This run uses the IHP SG13G2 PDK with a modified .lib file. The gates' delay, capacitance and power values were changed, so the results differ from those of the original IHP SG13G2. The other PDK files (.lef, .gds, wire RC) are unchanged.

File: src/rtl/ncc_result_tx.sv
// Result packetiser: buffers {score, x, y} results in a small FIFO and emits each one as an
// 11-byte framed packet (header, seq, 8 payload bytes, XOR checksum) over a byte-wide valid/ready port.
//
// state   | meaning
// IDLE    | nothing to send, waiting for a queued result
// HEADER  | presenting the header byte
// SEQ     | presenting the sequence number
// PAYLOAD | presenting the 8 payload bytes from the shift register
// CKSUM   | presenting the XOR of seq and payload bytes
module ncc_result_tx #(
    parameter int          depth  = 4,
    parameter logic [7:0]  header = 8'hA5
) (
    input  logic        clk,
    input  logic        rst,
    input  logic        resValid,
    output logic        resReady,
    input  logic [31:0] resScore,
    input  logic [9:0]  resX,
    input  logic [9:0]  resY,
    output logic [7:0]  pciOut,
    output logic        pciOutValid,
    input  logic        pciOutReady,
    output logic        busy,
    output logic [7:0]  seqNum
);

    localparam int aw = (depth > 1) ? $clog2(depth) : 1;

    localparam logic [2:0] st_idle    = 3'd0;
    localparam logic [2:0] st_header  = 3'd1;
    localparam logic [2:0] st_seq     = 3'd2;
    localparam logic [2:0] st_payload = 3'd3;
    localparam logic [2:0] st_cksum   = 3'd4;

    logic [51:0]   mem [depth];
    logic [aw-1:0] wr_ptr;
    logic [aw-1:0] rd_ptr;
    logic [aw:0]   count;
    logic          full;
    logic          empty;
    logic          push;
    logic          pop;
    logic          accept;
    logic [51:0]   rd_data;
    logic [63:0]   load_word;

    logic [2:0]    state;
    logic [63:0]   shreg;
    logic [7:0]    xor_r;
    logic [2:0]    byte_cnt;

    assign full     = (count == (aw + 1)'(depth));
    assign empty    = (count == '0);
    assign resReady = !full;
    assign push     = resValid && !full;
    assign accept   = pciOutValid && pciOutReady;
    // Pop happens on the edge that starts a packet, so it uses last cycle's occupancy only.
    assign pop      = !empty && ((state == st_idle) || ((state == st_cksum) && accept));
    assign rd_data  = mem[rd_ptr];
    assign load_word = {rd_data[51:20], 6'b0, rd_data[19:10], 6'b0, rd_data[9:0]};
    assign busy     = (state != st_idle) || !empty;

    always_ff @(posedge clk) begin
        if (push) begin
            mem[wr_ptr] <= {resScore, resX, resY};
        end
    end

    always_ff @(posedge clk or posedge rst) begin
        if (rst) begin
            wr_ptr <= '0;
            rd_ptr <= '0;
            count  <= '0;
        end else begin
            if (push) begin
                wr_ptr <= wr_ptr + 1'b1;
            end
            if (pop) begin
                rd_ptr <= rd_ptr + 1'b1;
            end
            case ({push, pop})
                2'b10:   count <= count + 1'b1;
                2'b01:   count <= count - 1'b1;
                default: count <= count;
            endcase
        end
    end

    always_ff @(posedge clk or posedge rst) begin
        if (rst) begin
            state    <= st_idle;
            shreg    <= '0;
            xor_r    <= '0;
            byte_cnt <= '0;
            seqNum   <= '0;
        end else begin
            case (state)
                st_idle: begin
                    if (!empty) begin
                        state <= st_header;
                        shreg <= load_word;
                        xor_r <= '0;
                    end
                end
                st_header: begin
                    if (accept) begin
                        state <= st_seq;
                    end
                end
                st_seq: begin
                    if (accept) begin
                        state    <= st_payload;
                        xor_r    <= seqNum;
                        byte_cnt <= '0;
                    end
                end
                st_payload: begin
                    if (accept) begin
                        shreg    <= {shreg[55:0], 8'h00};
                        xor_r    <= xor_r ^ shreg[63:56];
                        byte_cnt <= byte_cnt + 1'b1;
                        if (byte_cnt == 3'd7) begin
                            state <= st_cksum;
                        end
                    end
                end
                st_cksum: begin
                    if (accept) begin
                        seqNum <= seqNum + 1'b1;
                        if (!empty) begin
                            state <= st_header;
                            shreg <= load_word;
                            xor_r <= '0;
                        end else begin
                            state <= st_idle;
                        end
                    end
                end
                default: state <= st_idle;
            endcase
        end
    end

    assign pciOutValid = (state != st_idle);

    always_comb begin
        pciOut = 8'h00;
        case (state)
            st_header:  pciOut = header;
            st_seq:     pciOut = seqNum;
            st_payload: pciOut = shreg[63:56];
            st_cksum:   pciOut = xor_r;
            default:    pciOut = 8'h00;
        endcase
    end

endmodule

File: config.mk
export PLATFORM = ihp-sg13g2
export DESIGN_NAME = ncc_result_tx
export DESIGN_NICKNAME = d
export VERILOG_FILES = /design/src/rtl/ncc_result_tx.sv
export SDC_FILE = /design/constraint.sdc
export NUM_CORES = 1
export LEC_CHECK = 0
export BUFFER_PORTS_ARGS = -buffer_cell sg13g2_buf_2
export CAP_MARGIN = 0
export CORE_MARGIN = 20
export CORE_UTILIZATION = 51
export CTS_CLUSTER_SIZE = 5
export DETAILED_ROUTE_END_ITERATION = 12
export LIB_FILES = /design/modified/sg13g2_stdcell_typ_1p20V_25C.lib
export PLACE_DENSITY = 0.71
export RECOVER_POWER = 25
export SYNTH_ARGS = -nofsm -noshare
export SYNTH_HDL_FRONTEND = slang
export SYNTH_SLANG_ARGS = --single-unit
File: constraint.sdc
create_clock -name clk -period 4.7 [get_ports clk]
set_input_delay 0.94 -clock clk [delete_from_list [all_inputs] [get_ports clk]]
set_output_delay 0.94 -clock clk [all_outputs]
set_load 0.01 [all_outputs]
File: ihp-sg13g2_excerpts/config.mk
# Some lines of ihp-sg13g2/config.mk
# A value set with ?= is a default, which the design's own settings replace.
export DONT_USE_CELLS += \
sg13g2_lgcp_1 \
sg13g2_sighold \
sg13g2_slgcp_1 \
sg13g2_dfrbp_2
export IO_PLACER_V ?= Metal2
export IO_PLACER_H ?= Metal3
export MIN_ROUTING_LAYER    ?= Metal2
export MAX_ROUTING_LAYER    ?= Metal5
File: ihp-sg13g2_excerpts/tech.lef
# Some lines of ihp-sg13g2/lef/sg13g2_tech.lef
LAYER Metal1
  TYPE ROUTING ;
  DIRECTION HORIZONTAL ;
  PITCH 0.42 ;
  WIDTH 0.16 ;
END Metal1
LAYER Metal2
  TYPE ROUTING ;
  DIRECTION VERTICAL ;
  PITCH 0.48 ;
  WIDTH 0.20 ;
END Metal2
LAYER Metal3
  TYPE ROUTING ;
  DIRECTION HORIZONTAL ;
  PITCH 0.42 ;
  WIDTH 0.20 ;
END Metal3
LAYER Metal4
  TYPE ROUTING ;
  DIRECTION VERTICAL ;
  PITCH 0.48 ;
  WIDTH 0.20 ;
END Metal4
LAYER Metal5
  TYPE ROUTING ;
  DIRECTION HORIZONTAL ;
  PITCH 0.42 ;
  WIDTH 0.20 ;
END Metal5
# Some lines of ihp-sg13g2/lef/sg13g2_stdcell.lef
SITE CoreSite
  CLASS CORE ;
  SIZE 0.48 BY 3.78 ;
END CoreSite
File: ihp-sg13g2_excerpts/setRC.tcl
# Some lines of ihp-sg13g2/setRC.tcl
# Resistance in kohm and capacitance in pF, per um of wire. Final timing uses extracted values instead.
set_layer_rc -layer Metal2 -resistance 2.53519E-03 -capacitance 1.69121E-04
set_layer_rc -layer Metal3 -resistance 1.54329E-03 -capacitance 1.82832E-04
set_layer_rc -layer Metal4 -resistance 6.31424E-04 -capacitance 1.66454E-04
set_layer_rc -layer Metal5 -resistance 6.84051E-04 -capacitance 8.57431E-05
set_wire_rc -signal -resistance 2.07259E-03 -capacitance 1.73072E-04
set_wire_rc -clock -resistance 2.48603E-03 -capacitance 1.44812E-04
File: ihp-sg13g2_excerpts/modified/cells.lib
/* modified .lib (not the original values) */
/* Excerpt of the modified library that the flow read. It holds, for a selection of cell families,
   the type with the most total area after synthesis (run 1). Some cells of the worst setup path
   after synthesis (run 1) are included. Delay tables are given for some arcs of that path, cut to
   the rows and columns near its slews and loads. Where several tables fit an arc's edges, the
   slowest sets its delay; tables that set no delay on this path are left out. The other tables are
   samples, cut to their first index points. Everything else is left out. */
/* /design/modified/sg13g2_stdcell_typ_1p20V_25C.lib (modified) */
library (sg13g2_stdcell_typ_1p20V_25C) {
  delay_model : table_lookup;
  capacitive_load_unit (1,pf);
  leakage_power_unit : "1pW";
  time_unit : "1ns";
  voltage_unit : "1V";
  nom_voltage : 1.2;
  power_lut_template (POWER_7x7ds1) {
    variable_1 : input_transition_time;
    variable_2 : total_output_net_capacitance;
  }
  lu_table_template (TIMING_DELAY_7x7ds1) {
    variable_1 : input_net_transition;
    variable_2 : total_output_net_capacitance;
  }
  power_lut_template (passive_POWER_7x1ds1) {
    variable_1 : input_transition_time;
  }
  cell (sg13g2_a21oi_1) {
    area : 9.072;
    pin (Y) {
      direction : "output";
      function : "!((A1*A2)+B1)";
      max_capacitance : 0.3;
      timing () {
        related_pin : "B1";
        timing_sense : negative_unate;
        timing_type : combinational;
        when : "(A1 * !A2)";
        cell_fall (TIMING_DELAY_7x7ds1) {
          index_1 ("0.0186, 0.0966, 0.174, 0.3294");
          index_2 ("0.001, 0.0234, 0.039");
          values ( \
            "0.0298299, 0.0996332, 0.146167", \
            "0.059025, 0.161501, 0.212098", \
            "0.0745608, 0.207725, 0.267045", \
            "0.0945552, 0.277053, 0.353031" \
          );
        }
      }
    }
    pin (A1) {
      direction : "input";
      capacitance : 0.00415921;
    }
    pin (A2) {
      direction : "input";
      capacitance : 0.0042083;
    }
    pin (B1) {
      direction : "input";
      capacitance : 0.00397204;
    }
  }
  cell (sg13g2_a221oi_1) {
    area : 14.5152;
    cell_leakage_power : 153.12;
    pin (Y) {
      direction : "output";
      function : "!((A1*A2)+(B1*B2)+C1)";
      max_capacitance : 0.3;
    }
    pin (A1) {
      direction : "input";
      capacitance : 0.00409384;
    }
    pin (A2) {
      direction : "input";
      capacitance : 0.00414341;
    }
    pin (B1) {
      direction : "input";
      capacitance : 0.00403585;
    }
    pin (B2) {
      direction : "input";
      capacitance : 0.00416841;
    }
    pin (C1) {
      direction : "input";
      capacitance : 0.00394114;
    }
  }
  cell (sg13g2_and2_1) {
    area : 9.072;
    cell_leakage_power : 161.004;
    pin (X) {
      direction : "output";
      function : "(A*B)";
      max_capacitance : 0.3;
      timing () {
        related_pin : "A";
        timing_sense : positive_unate;
        timing_type : combinational;
        cell_rise (TIMING_DELAY_7x7ds1) {
          index_1 ("0.0186, 0.0966");
          index_2 ("0.001, 0.0234");
          values ( \
            "0.0729272, 0.14859", \
            "0.108336, 0.18507" \
          );
        }
      }
    }
    pin (A) {
      direction : "input";
      capacitance : 0.00259341;
    }
    pin (B) {
      direction : "input";
      capacitance : 0.00258684;
    }
  }
  cell (sg13g2_buf_1) {
    area : 7.2576;
    pin (X) {
      direction : "output";
      function : "A";
      max_capacitance : 0.3;
      timing () {
        related_pin : "A";
        timing_sense : positive_unate;
        timing_type : combinational;
        cell_rise (TIMING_DELAY_7x7ds1) {
          index_1 ("0.0186, 0.0966");
          index_2 ("0.039, 0.0648");
          values ( \
            "0.125524, 0.182347", \
            "0.152371, 0.209105" \
          );
        }
      }
    }
    pin (A) {
      direction : "input";
      capacitance : 0.00215022;
    }
  }
  cell (sg13g2_buf_4) {
    area : 14.5152;
    pin (X) {
      direction : "output";
      function : "A";
      max_capacitance : 1.2;
      timing () {
        related_pin : "A";
        timing_sense : positive_unate;
        timing_type : combinational;
        cell_rise (TIMING_DELAY_7x7ds1) {
          index_1 ("0.0186, 0.0966, 0.174");
          index_2 ("0.001, 0.0936, 0.156");
          values ( \
            "0.0559815, 0.115713, 0.15049", \
            "0.088924, 0.14959, 0.184186", \
            "0.112235, 0.174854, 0.209317" \
          );
        }
      }
    }
    pin (A) {
      direction : "input";
      capacitance : 0.00351704;
    }
  }
  cell (sg13g2_buf_8) {
    area : 23.5872;
    cell_leakage_power : 561.079;
    pin (X) {
      direction : "output";
      function : "A";
      max_capacitance : 2.4;
    }
    pin (A) {
      direction : "input";
      capacitance : 0.00813749;
    }
  }
  cell (sg13g2_dfrbpq_1) {
    area : 48.9888;
    cell_leakage_power : 556.462;
    pin (Q) {
      direction : "output";
      function : "IQ";
      max_capacitance : 0.3;
      timing () {
        related_pin : "CLK";
        timing_sense : non_unate;
        timing_type : rising_edge;
        cell_rise (TIMING_DELAY_7x7ds1) {
          index_1 ("0.0186, 0.0966, 0.174");
          index_2 ("0.001, 0.0234");
          values ( \
            "0.115671, 0.163951", \
            "0.143473, 0.192179", \
            "0.162468, 0.211085" \
          );
        }
      }
    }
    pin (CLK) {
      direction : "input";
      capacitance : 0.0026312;
      internal_power () {
        rise_power (passive_POWER_7x1ds1) {
          index_1 ("0.0186, 0.0966, 0.174");
          values ( \
            "0.0106049, 0.0102341, 0.0102594" \
          );
        }
      }
    }
    pin (D) {
      direction : "input";
      capacitance : 0.00134864;
    }
    pin (RESET_B) {
      direction : "input";
      capacitance : 0.00483233;
    }
    ff (IQ,IQN) {
      clear : "RESET_B'";
      clocked_on : "CLK";
      next_state : "D";
    }
  }
  cell (sg13g2_inv_1) {
    area : 5.4432;
    cell_leakage_power : 66.1534;
    pin (Y) {
      direction : "output";
      function : "!(A)";
      max_capacitance : 0.3;
      timing () {
        related_pin : "A";
        timing_sense : negative_unate;
        timing_type : combinational;
        cell_rise (TIMING_DELAY_7x7ds1) {
          index_1 ("0.0186, 0.0966");
          index_2 ("0.001, 0.0234");
          values ( \
            "0.0242663, 0.100178", \
            "0.0470034, 0.150307" \
          );
        }
      }
    }
    pin (A) {
      direction : "input";
      capacitance : 0.00398576;
    }
  }
  cell (sg13g2_mux2_1) {
    area : 18.144;
    cell_leakage_power : 162.584;
    pin (X) {
      direction : "output";
      function : "(!S*A0)+(S*A1)";
      max_capacitance : 0.3;
      timing () {
        related_pin : "A0";
        timing_sense : positive_unate;
        timing_type : combinational;
        cell_rise (TIMING_DELAY_7x7ds1) {
          index_1 ("0.0186, 0.0966, 0.174");
          index_2 ("0.001, 0.0234, 0.039");
          values ( \
            "0.0832059, 0.157582, 0.204333", \
            "0.120608, 0.195335, 0.242187", \
            "0.14606, 0.221728, 0.26873" \
          );
        }
      }
      internal_power () {
        related_pin : "S";
        rise_power (POWER_7x7ds1) {
          index_1 ("0.0186, 0.0966, 0.174");
          index_2 ("0.001, 0.0234");
          values ( \
            "0.00998445, 0.0104031", \
            "0.00988397, 0.0102814", \
            "0.00984965, 0.0101692" \
          );
        }
      }
    }
    pin (A0) {
      direction : "input";
      capacitance : 0.00300299;
    }
    pin (A1) {
      direction : "input";
      capacitance : 0.00311538;
    }
    pin (S) {
      direction : "input";
      capacitance : 0.00545433;
    }
  }
  cell (sg13g2_nand2_1) {
    area : 7.2576;
    cell_leakage_power : 69.0588;
    pin (Y) {
      direction : "output";
      function : "!(A*B)";
      max_capacitance : 0.3;
      timing () {
        related_pin : "A";
        timing_sense : negative_unate;
        timing_type : combinational;
        cell_rise (TIMING_DELAY_7x7ds1) {
          index_1 ("0.0186, 0.0966, 0.174");
          index_2 ("0.001, 0.0234");
          values ( \
            "0.0218093, 0.0833859", \
            "0.0419574, 0.124332", \
            "0.0520121, 0.156776" \
          );
        }
      }
    }
    pin (A) {
      direction : "input";
      capacitance : 0.00398258;
    }
    pin (B) {
      direction : "input";
      capacitance : 0.00410981;
    }
  }
  cell (sg13g2_nor2_1) {
    area : 7.2576;
    cell_leakage_power : 58.0465;
    pin (Y) {
      direction : "output";
      function : "!(A+B)";
      max_capacitance : 0.3;
      internal_power () {
        related_pin : "B";
        rise_power (POWER_7x7ds1) {
          index_1 ("0.0186, 0.0966");
          index_2 ("0.001, 0.0234, 0.039");
          values ( \
            "0.00184645, 0.0021918, 0.00219388", \
            "0.00177749, 0.00198243, 0.00201179" \
          );
        }
      }
    }
    pin (A) {
      direction : "input";
      capacitance : 0.00419614;
    }
    pin (B) {
      direction : "input";
      capacitance : 0.0040283;
    }
  }
  cell (sg13g2_nor2b_1) {
    area : 9.072;
    pin (Y) {
      direction : "output";
      function : "!(A+!B_N)";
      max_capacitance : 0.3;
      timing () {
        related_pin : "B_N";
        timing_sense : positive_unate;
        timing_type : combinational;
        cell_rise (TIMING_DELAY_7x7ds1) {
          index_1 ("0.0966, 0.174");
          index_2 ("0.001, 0.0234, 0.039");
          values ( \
            "0.0885604, 0.199067, 0.274727", \
            "0.106671, 0.21733, 0.292962" \
          );
        }
      }
    }
    pin (A) {
      direction : "input";
      capacitance : 0.0040344;
    }
    pin (B_N) {
      direction : "input";
      capacitance : 0.00312698;
    }
  }
  cell (sg13g2_o21ai_1) {
    area : 9.072;
    cell_leakage_power : 88.648;
    pin (Y) {
      direction : "output";
      function : "!((A1+A2)*B1)";
      max_capacitance : 0.3;
      timing () {
        related_pin : "A2";
        timing_sense : negative_unate;
        timing_type : combinational;
        cell_rise (TIMING_DELAY_7x7ds1) {
          index_1 ("0.0186, 0.0966");
          index_2 ("0.001, 0.0234");
          values ( \
            "0.0473719, 0.175255", \
            "0.0711969, 0.204114" \
          );
        }
      }
    }
    pin (A1) {
      direction : "input";
      capacitance : 0.00424815;
    }
    pin (A2) {
      direction : "input";
      capacitance : 0.00420916;
    }
    pin (B1) {
      direction : "input";
      capacitance : 0.00404413;
    }
  }
  cell (sg13g2_or2_1) {
    area : 9.072;
    cell_leakage_power : 83.8734;
    pin (X) {
      direction : "output";
      function : "(A+B)";
      max_capacitance : 0.3;
      timing () {
        related_pin : "A";
        timing_sense : positive_unate;
        timing_type : combinational;
        cell_rise (TIMING_DELAY_7x7ds1) {
          index_1 ("0.0186, 0.0966");
          index_2 ("0.001, 0.0234");
          values ( \
            "0.05073, 0.110107", \
            "0.0841774, 0.144025" \
          );
        }
      }
    }
    pin (A) {
      direction : "input";
      capacitance : 0.0025675;
    }
    pin (B) {
      direction : "input";
      capacitance : 0.002389;
    }
  }
  cell (sg13g2_tiehi) {
    area : 7.2576;
    cell_leakage_power : 48.1949;
    pin (L_HI) {
      direction : "output";
      function : "1";
    }
  }
  cell (sg13g2_xnor2_1) {
    area : 14.5152;
    cell_leakage_power : 260.988;
    pin (Y) {
      direction : "output";
      function : "!(A^B)";
      max_capacitance : 0.3;
      timing () {
        related_pin : "A";
        timing_sense : non_unate;
        timing_type : combinational;
        cell_rise (TIMING_DELAY_7x7ds1) {
          index_1 ("0.0186, 0.0966, 0.174");
          index_2 ("0.001, 0.0234");
          values ( \
            "0.0576599, 0.1976", \
            "0.0868541, 0.231698", \
            "0.10499, 0.261149" \
          );
        }
      }
    }
    pin (A) {
      direction : "input";
      capacitance : 0.00567801;
    }
    pin (B) {
      direction : "input";
      capacitance : 0.00513919;
    }
  }
}
Results with the modified .lib:
# --- Cells and area after synthesis (run 1), for the excerpt's cell types ---
synth_cells_by_type:
  columns: ["cell", "n", "total_area_um2"]
  rows:
  - ["dfrbpq_1", 301, 14745.6]
  - ["mux2_1", 212, 3846.5]
  - ["nor2_1", 100, 725.8]
  - ["buf_8", 30, 707.6]
  - ["a221oi_1", 45, 653.2]
  - ["inv_1", 58, 315.7]
  - ["o21ai_1", 28, 254.0]
  - ["buf_4", 14, 203.2]
  - ["buf_1", 22, 159.7]
  - ["xnor2_1", 11, 159.7]
  - ["nor2b_1", 14, 127.0]
  - ["nand2_1", 16, 116.1]
  - ["a21oi_1", 12, 108.9]
  - ["and2_1", 10, 90.7]
  - ["or2_1", 5, 45.4]
  - ["tiehi", 1, 7.3]
  - ["other types (19)", 163, 3178.2]
  - ["all cells", 1042, 25444.5]

# --- Slew, load and delay along the worst setup path after synthesis (run 1) ---
# OpenSTA, ideal clock, no wires.
synth_path_start:
  path_kind: "flip-flop to output port"
  launch_clk_at_ns: 0.0000
synth_path_arcs:
  columns: ["cell", "pins", "edge_in_out", "in_slew_ns", "fanout", "output_load_pF", "cell_delay_ns"]
  rows:
  - ["dfrbpq_1", "CLK -> Q", "rise -> rise", 0.0000, 1, 0.0083, 0.1247]
  - ["buf_8", "A -> X", "rise -> rise", 0.0334, 4, 0.0174, 0.0549]
  - ["buf_4", "A -> X", "rise -> rise", 0.0181, 10, 0.0328, 0.0763]
  - ["buf_1", "A -> X", "rise -> rise", 0.0390, 10, 0.0450, 0.1457]
  - ["nor2b_1", "B_N -> Y", "rise -> rise", 0.1507, 4, 0.0163, 0.1767]
  - ["a21oi_1", "B1 -> Y", "rise -> fall", 0.1285, 1, 0.0040, 0.0807]
  - ["o21ai_1", "A2 -> Y", "fall -> rise", 0.0763, 1, 0.0100, 0.1179]
synth_path_end:
  arrival_time_ns: 0.7768
  required_ns: 3.7600
  slack_ns: 2.9832

Results with the modified .lib:
==> impl_metrics.json, run 1 <==
{
  "end_kind": "flop",
  "grt_start_max_net_pins": 17,
  "die_area_mm2": 0.0694,
  "io_buffers": 74,
  "hold_buffers": 0,
  "synth_cells": 1042,
  "cp_cell_sequence": "buf_1, inv_1, a21oi_1, nand3b_1, buf_2, buf_1, buf_1, buf_1, mux2_1",
  "antennaDiodeCount": 0,
  "p_leak_nw": 1180,
  "slew_headroom_pct": 71.8,
  "required_ns": 4.90,
  "gp_congestion": 0.484,
  "drt-metal2-wl_um": 21900,
  "place_area_mm2": 0.0272,
  "critical-path-max-stage-delay_ns": 0.36,
  "powerDensity_mw_per_mm2": 351,
  "slowest_stage": "nand3b_1",
  "startpoint": "resValid",
  "clockPowerShare_pct": 26.7,
  "grt_pass1_vias": 9581,
  "vias": 8620,
  "r2r-start": "state[1]",
  "nets": 1479,
  "final_cell_mix": "301 x dfrbpq_1, 212 x mux2_1, 208 x tiehi",
  "drive_gt1_share_pct": 11.3,
  "fin_area_mm2": 0.0308,
  "vias_per_cell": 6.04,
  "cts_setup_buffers": 0,
  "fp.dieH_um": 263,
  "seqPwrFrac_pct": 49.8,
  "violations": "fanout limit",
  "path_clk_slew_ns": 0.02,
  "cts_tree": "built",
  "setup_tns_ns": 0,
  "intPower_mw": 8.39,
  "peakVddDrop_uv": 2760,
  "maxCapViolCount": 0,
  "grt_pass1_wl_um": 65400,
  "overflow": 0,
  "yosys_warnings": 1,
  "crit_arrival_ns": 2.67,
  "rsz0062_at_grt": "no",
  "dp_cells": 1343,
  "post_cts_resized": 0,
  "sw_frac_of_total_pct": 22.4,
  "post_drt_wl_per_cell_um": 29.4,
  "route.metal3.wl_um": 19400,
  "start_util_pct": 52.0,
  "fin_crit_sh_pct": 52.5,
  "hpwl_um": 30800,
  "min_period_ns": 2.47,
  "clock_sinks": 301,
  "syn2layout_area_growth_pct": 21.1,
  "ys_ff_latch": 301,
  "numCtsBuffers": 78,
  "setup_slack_ns": 2.23,
  "nWellTaps": 0,
  "worstMarginPinSlew_ns": 0.706,
  "layout_commonest_cell": "dfrbpq_1",
  "core_mm2": 0.0489,
  "setup_viol": 0,
  "post-route-util_pct": 63.0,
  "synth_cell_types": 35,
  "die_w_um": 263,
  "fin_cells": 1426,
  "hold_start": "seqNum[6]",
  "drt-total-wl_um": 41900,
  "finalHoldViolations": 0,
  "wl_metal4_um": 704,
  "synth_ff_type": "dfrbpq_1",
  "drt-pass1-iter-count": 4,
  "io_pins": 75,
  "pre_cts_slack_ns": 2.04,
  "hp-class": "reg -> reg",
  "rows": 58,
  "path_class": "in -> reg",
  "drv_fanout": 1,
  "timing.fmax_mhz": 405,
  "h-tree-depth": 4,
  "skew_ns": 0.00638,
  "ys_seq_area_share_pct": 58.0,
  "synth_area_mm2": 0.0254,
  "drt_iter0_drc": 333,
  "pwr-share-comb_pct": 23.5,
  "clock_latency_ns": 0.29,
  "start_kind": "input port",
  "avgSynthCellArea_um2": 24.4,
  "crit_top_cell": "buf_1",
  "drv_slew": 0,
  "outcome": "complete, but fails checks",
  "clk_path_buf_depth": 3,
  "ant_nets": 0,
  "path_max_fanout": 8,
  "drc_errors": 0,
  "p_switching_mw": 2.42,
  "cts_root_buffer": "buf_8",
  "track_usage_pct": 7.98,
  "antenna_found_initial": 0
}
## worst paths after layout
kind / endpoint / slack (ns) / depth (start not counted)
worst max-delay path: mem[1][35] / 2.23 / 9
min in group asynchronous: xor_r[0] / 0.91 / 2
max in group asynchronous: shreg[24] / 3.20 / 5
worst min-delay path: seqNum[6] / 0.25 / 1
worst max register to register: shreg[26] / 2.67 / 9
worst min register to register: seqNum[6] / 0.25 / 1
## cell usage after synthesis, types with 2 or more instances
| library cell | number | share of area [%] |
|---|---|---|
| dfrbpq_1 | 301 | 58 |
| mux2_1 | 212 | 15 |
| nor2_1 | 100 | 2.9 |
| inv_1 | 58 | 1.2 |
| mux4_1 | 52 | 7.8 |
| a221oi_1 | 45 | 2.6 |
| buf_8 | 30 | 2.8 |
| o21ai_1 | 28 | 1.0 |
| a21o_1 | 25 | 1.2 |
| buf_1 | 22 | 0.63 |
| buf_2 | 20 | 0.71 |
| a22oi_1 | 16 | 0.68 |
| nand2_1 | 16 | 0.46 |
| buf_4 | 14 | 0.80 |
| nor2b_1 | 14 | 0.50 |
| a21oi_1 | 12 | 0.43 |
| nand3_1 | 11 | 0.39 |
| xnor2_1 | 11 | 0.63 |
| and2_1 | 10 | 0.36 |
| nand2b_1 | 10 | 0.36 |
| nor3_1 | 9 | 0.32 |
| nor2_2 | 5 | 0.21 |
| or2_1 | 5 | 0.18 |
| nand4_1 | 3 | 0.13 |
| nand3b_1 | 2 | 0.10 |
| xor2_1 | 2 | 0.11 |
## stage by stage
| stage | hold WS [ns] | total power, mW |
|---|---|---|
| detailed placement | 0.245 | 7.95 |
| floorplan | 0.245 | 7.44 |
| finish | 0.247 | 10.8 |
| CTS | 0.249 | 10.9 |
| global placement | 0.243 | 7.88 |
| global route | 0.260 | 11.3 |
## flip-flops by register name (all words and copies together), names as in the netlist
signal    count
byte_cnt      3
count         3
mem         208
rd_ptr        2
seqNum        8
shreg        64
state         3
wr_ptr        2
xor_r         8
## routing by layer
| metal | vias to the layer above | GRT usage, % | part of all wire (%) |
|---|---|---|---|
| Metal5 | - | 0 | 0 |
| Metal1 | 4591 | - | - |
| Metal4 | 0 | 0 | 1.7 |
| Metal2 | 3923 | 19.1 | 52 |
| Metal3 | 106 | 13.4 | 46 |
## critical path: cells and delay by family
| kind | cells | cell delay, ns |
|---|---|---|
| buffers and inverters | 6 | 0.84 |
| multiplexers | 1 | 0.18 |
| AND/OR/NAND/NOR | 1 | 0.36 |
| AO/OA/AOI/OAI | 1 | 0.32 |
## kinds of logic after synthesis
family / count (synthesis) / synth area share [%]
mux: 264 / 22.9
flops: 301 / 58.0
other cells: 1 / 0.0285
buf+inv: 145 / 6.19
simple gates: 191 / 6.20
xor+xnor: 13 / 0.742
compound gates: 127 / 5.98
## layout make-up
class,instances,area (um^2)
timing repair buffer,180,1440
inverter,59,321
tie,208,1510
sequential,301,14700
fill,2236,18100
multi-input combinational,595,9110
clock buffer,83,3690
## power by group through the flow
stage          clock, mW  sequential, mW  combinational, mW
2_1_floorplan          0            5.20               2.24
3_3_place_gp           0            5.38               2.50
3_5_place_dp           0            5.41               2.54
4_1_cts             2.91            5.40               2.57
5_1_grt             3.02            5.48               2.75
6_report            2.88            5.38               2.54
No activity file was read; power rests on OpenSTA's default activity.
==> run 2, diff against run 1 <==
==> constraint.sdc (replaced) <==
create_clock -name clk -period 2.4 [get_ports clk]
set_input_delay 0.48 -clock clk [delete_from_list [all_inputs] [get_ports clk]]
set_output_delay 0.48 -clock clk [all_outputs]
set_load 0.01 [all_outputs]
Results with the modified .lib:
==> impl_metrics.json, run 2 (synthesized netlist as in run 1, its figures left out) <==
{
  "outcome": "complete, but fails checks",
  "violations": "fanout limit",
  "clock_sinks": 301,
  "powerDensity_mw_per_mm2": 686,
  "hp-class": "reg -> reg",
  "fin_crit_sh_pct": 76.3,
  "multi_input_area_mm2": 0.00909,
  "path_clk_slew_ns": 0.02,
  "maxCapViolCount": 0,
  "vias": 8629,
  "drt-total-wl_um": 42200,
  "h-tree-depth": 4,
  "clock_latency_ns": 0.29,
  "nWellTaps": 0,
  "layout_commonest_cell": "dfrbpq_1",
  "finalHoldViolations": 0,
  "cp_cell_sequence": "buf_1, nand2b_2, nor2_1, a21o_1, buf_2",
  "drt-metal2-wl_um": 22000,
  "rsz0062_at_grt": "no",
  "die_w_um": 263,
  "core_mm2": 0.0489,
  "slowest_stage": "nor2_1",
  "setup_viol": 0,
  "hold_start": "byte_cnt[2]",
  "antenna_found_initial": 0,
  "wl_metal4_um": 374,
  "cts_setup_buffers": 0,
  "skew_ns": 0.00445,
  "worst_hold_path.endpoint": "byte_cnt[2]",
  "final_cell_mix": "301 x dfrbpq_1, 212 x mux2_1, 208 x tiehi",
  "vias_per_cell": 6.00,
  "nets": 1490,
  "ant_nets": 0,
  "path_max_fanout": 8,
  "critical-path-max-stage-delay_ns": 0.26,
  "fp.dieH_um": 263,
  "route.metal3.wl_um": 19800,
  "post-route-util_pct": 63.1,
  "hpwl_um": 31100,
  "drv_fanout": 1,
  "post_cts_resized": 0,
  "path_class": "reg -> out",
  "drt_iter0_drc": 304,
  "rr_worst_depth": 9,
  "syn2layout_area_growth_pct": 21.4,
  "drt-pass1-iter-count": 4,
  "rows": 58,
  "drc_errors": 0,
  "fillers": 2211,
  "crit_arrival_ns": 1.35,
  "regMostFlops": "mem",
  "regArea_mm2": 0.0147,
  "end_kind": "primary output",
  "start_kind": "flop",
  "gp_congestion": 0.485,
  "grt_pass1_vias": 9564,
  "p_leak_nw": 1180,
  "peakVddDrop_uv": 7330,
  "drv_slew": 0,
  "slew_headroom_pct": 84.5,
  "die_area_mm2": 0.0694,
  "post_drt_wl_per_cell_um": 29.4,
  "crit_buf_inv": 2,
  "largestRegisters": "mem: 208 flops, shreg: 64 flops",
  "hold-path-cell-count": 1,
  "startpoint": "state[2]",
  "routed.top_layer": "Metal5",
  "io_pins": 75,
  "worstMarginPinSlew_ns": 0.388,
  "cts_tree": "built",
  "fin_hold_ws_ns": 0.254,
  "io_buffers": 74,
  "min_period_ns": 1.83,
  "numCtsBuffers": 78,
  "largest_reg_flops": 208,
  "hold_buffers": 0,
  "finalPower_mw": 21.2,
  "drive_gt1_share_pct": 11.1,
  "start_util_pct": 52.0,
  "grt_pass1_wl_um": 66100,
  "timing.fmax_mhz": 546,
  "grt_start_max_net_pins": 17,
  "overflow": 0,
  "required_ns": 1.92,
  "r2r-start": "state[0]",
  "rrSetupSlack_ns": 0.70,
  "rr_endpoint": "shreg[6]",
  "setup_tns_ns": 0,
  "cts_root_buffer": "buf_8",
  "track_usage_pct": 8.08,
  "critPathTopFamily": "simple AND/OR/NAND/NOR gates",
  "antennaDiodeCount": 0,
  "clk_path_buf_depth": 3
}
-- run 2: per-layer routing --
layer   GRT usage [%]  vias up
Metal5              0        -
Metal4              0        2
Metal3           13.7       70
Metal2           19.2     3957
Metal1              -     4600
-- run 2: area by class of cell --
cell class              count  area share [%]
tie cells                 208            4.89
multi-input cells         595            29.4
flip-flops and latches    301            47.8
inverters                  59            1.05
repair buffers            191            4.94
clock buffers              83            11.9
-- run 2: through the flow --
stage	instances	cell area [um^2]	setup slack [ns]
6_report	1437	30900	0.569
5_1_grt	1437	30900	0.438
4_1_cts	1437	30900	0.588
3_5_place_dp	1354	27200	0.684
3_3_place_gp	1354	27200	0.694
2_1_floorplan	1249	26900	0.0534
-- run 2: power by group --
part,internal (mW),switching (mW)
Combinational,2.99,2.02
Sequential,9.59,0.962
Clock,3.87,1.77
-- run 2: how the worst max path moves through the flow --
stage | end | cells past startpoint
3_5_place_dp | shreg[6] | 9
4_1_cts | pciOut[6] | 5
6_report | pciOut[6] | 5
2_1_floorplan | byte_cnt[0] | 1
3_3_place_gp | mem[0][7] | 7
5_1_grt | pciOut[6] | 5
-- run 2: worst reg2reg max path, stage delays in order (launching register included) --
cell	delay, ns
dfrbpq_1	0.18
buf_1	0.13
nor2_1	0.21
a22oi_1	0.16
buf_1	0.14
o21ai_1	0.17
buf_4	0.18
buf_1	0.13
buf_1	0.13
a21o_1	0.17
==> run 3, diff against run 2 <==
--- a/config.mk
+++ b/config.mk
@@ -12,7 +12,7 @@
 export CTS_CLUSTER_SIZE = 5
 export DETAILED_ROUTE_END_ITERATION = 12
 export LIB_FILES = /design/modified/sg13g2_stdcell_typ_1p20V_25C.lib
-export PLACE_DENSITY = 0.71
+export PLACE_DENSITY = 0.74
 export RECOVER_POWER = 25
 export SYNTH_ARGS = -nofsm -noshare
 export SYNTH_HDL_FRONTEND = slang
==> constraint.sdc (replaced) <==
create_clock -name clk -period 1.6 [get_ports clk]
set_input_delay 0.32 -clock clk [delete_from_list [all_inputs] [get_ports clk]]
set_output_delay 0.32 -clock clk [all_outputs]
set_load 0.01 [all_outputs]
Results with the modified .lib:
==> impl_metrics.json, run 3 (synthesized netlist as in run 1, its figures left out) <==
{
  "timing.fmax_mhz": 679,
  "start_util_pct": 52.0,
  "slowest_stage": "dfrbpq_1",
  "track_usage_pct": 8.30,
  "start_kind": "flop",
  "fp.dieH_um": 263,
  "cp_cell_sequence": "buf_1, nand2b_2, nor2_2, buf_8, a21o_1, buf_2",
  "setup_viol": 0,
  "drc_errors": 0,
  "fin_cells": 1442,
  "slew_headroom_pct": 85.9,
  "vias_per_cell": 6.09,
  "outcome": "complete, but fails checks",
  "layout_commonest_cell": "dfrbpq_1",
  "path_max_fanout": 8,
  "cts_tree": "built",
  "hpwl_um": 31300,
  "die_area_mm2": 0.0694,
  "overflow": 0,
  "rr_worst_depth": 6,
  "hp-class": "in -> reg",
  "clk_path_buf_depth": 3,
  "regArea_mm2": 0.0147,
  "grt_pass1_vias": 9683,
  "fillers": 2195,
  "multi_input_area_mm2": 0.00912,
  "drt-total-wl_um": 43000,
  "critical-path-max-stage-delay_ns": 0.20,
  "largestRegisters": "mem: 208 flops, shreg: 64 flops",
  "drt-pass1-iter-count": 4,
  "violations": "fanout limit",
  "r2r-start": "count[1]",
  "antenna_found_initial": 0,
  "final_cell_mix": "300 x dfrbpq_1, 212 x mux2_1, 208 x tiehi",
  "required_ns": 1.28,
  "antennaDiodeCount": 0,
  "drive_gt1_share_pct": 13.1,
  "min_period_ns": 1.47,
  "largest_reg_flops": 208,
  "grt_pass1_wl_um": 67400,
  "drv_slew": 0,
  "path_class": "reg -> out",
  "io_pins": 75,
  "maxCapViolCount": 0,
  "peakVddDrop_uv": 26300,
  "worst_hold_path.endpoint": "mem[0][39]",
  "regMostFlops": "mem",
  "hold-path-cell-count": 2,
  "clock_latency_ns": 0.29,
  "end_kind": "primary output",
  "drt_iter0_drc": 354,
  "die_w_um": 263,
  "rsz0062_at_grt": "no",
  "io_buffers": 74,
  "syn2layout_area_growth_pct": 22.1,
  "post_drt_wl_per_cell_um": 29.8,
  "dp_cells": 1355,
  "ant_nets": 0,
  "rrSetupSlack_ns": 0.20,
  "rows": 58,
  "rr_endpoint": "mem[1][36]",
  "clock_sinks": 301,
  "p_leak_nw": 1180,
  "fin_crit_sh_pct": 92.1,
  "path_clk_slew_ns": 0.02,
  "setup_tns_ns": 0,
  "cts_root_buffer": "buf_8",
  "core_mm2": 0.0489,
  "drv_fanout": 1,
  "skew_ns": 0.00928,
  "finalHoldViolations": 0,
  "powerDensity_mw_per_mm2": 1030,
  "nWellTaps": 0,
  "h-tree-depth": 4,
  "grt_start_max_net_pins": 17,
  "nets": 1495,
  "crit_arrival_ns": 1.15,
  "vias": 8775,
  "hold_start": "resScore[19]",
  "worstMarginPinSlew_ns": 0.354,
  "numCtsBuffers": 78,
  "gp_congestion": 0.488
}
## run 3: cell types whose count changed in the layout (fill, tap and decap cells not counted), sizes merged
| cell | previous run | this run |
|---|---|---|
| buf | 274 | 279 |
## run 3: power breakdown
| group | switching, mW | internal, mW |
|---|---|---|
| Clock | 2.68 | 5.80 |
| Combinational | 3.03 | 4.53 |
| Sequential | 1.50 | 14.4 |
| Total | 7.20 | 24.7 |
## run 3: worst max path at each step
stage           startpoint          end  slack (ns)
5_1_grt           state[1]    pciOut[5]        0.02
4_1_cts           state[0]    pciOut[3]        0.01
3_3_place_gp      resValid   mem[0][35]        0.24
3_5_place_dp   pciOutReady    shreg[25]        0.21
6_report          state[2]    pciOut[4]        0.13
2_1_floorplan          rst  byte_cnt[0]        0.26
## run 3: through the flow
step	power [mW]	hold WS [ns]	worst slack [ns]	instance area [um^2]	utilization, %
3_3_place_gp	23.2	0.246	0.237	27300	55.8
3_5_place_dp	23.4	0.244	0.206	27300	55.8
2_1_floorplan	21.9	0.245	0.256	26900	-
6_report	31.9	0.222	0.127	31100	63.5
5_1_grt	33.2	0.172	0.0206	31100	63.5
4_1_cts	32.1	0.196	0.0149	31000	63.4
## run 3: cell type report
type	count	share of cell area (%)
Sequential cell	301	47.5
Multi-Input combinational cell	595	29.4
Clock buffer	83	11.9
Timing Repair Buffer	196	5.40
Tie cell	208	4.86
Inverter	59	1.04
## run 3: critical path, delay by kind of cell, from the launching register on
family          cells  cell delay (ns)
buf+inv             3             0.31
compound gates      1             0.14
flops               1             0.20
simple gates        2             0.21
## run 3: metal layers
metal   track usage (%)  vias to the layer above  share of wire [%]  routed length, um
Metal5                0                        -                  0                  0
Metal2             20.5                     4052                 54              23100
Metal1                -                     4609                  -                  -
Metal4                0                        0                1.4                609
Metal3             13.4                      114                 45              19300
## run 3: repair_timing
item,4_1_cts,5_1_grt
setup buffers,2,2
gates resized for setup,1,6
pin swaps,0,1
setup endpoints to repair,4,8
hold buffers,0,0
endpoints found under the hold margin,0,0
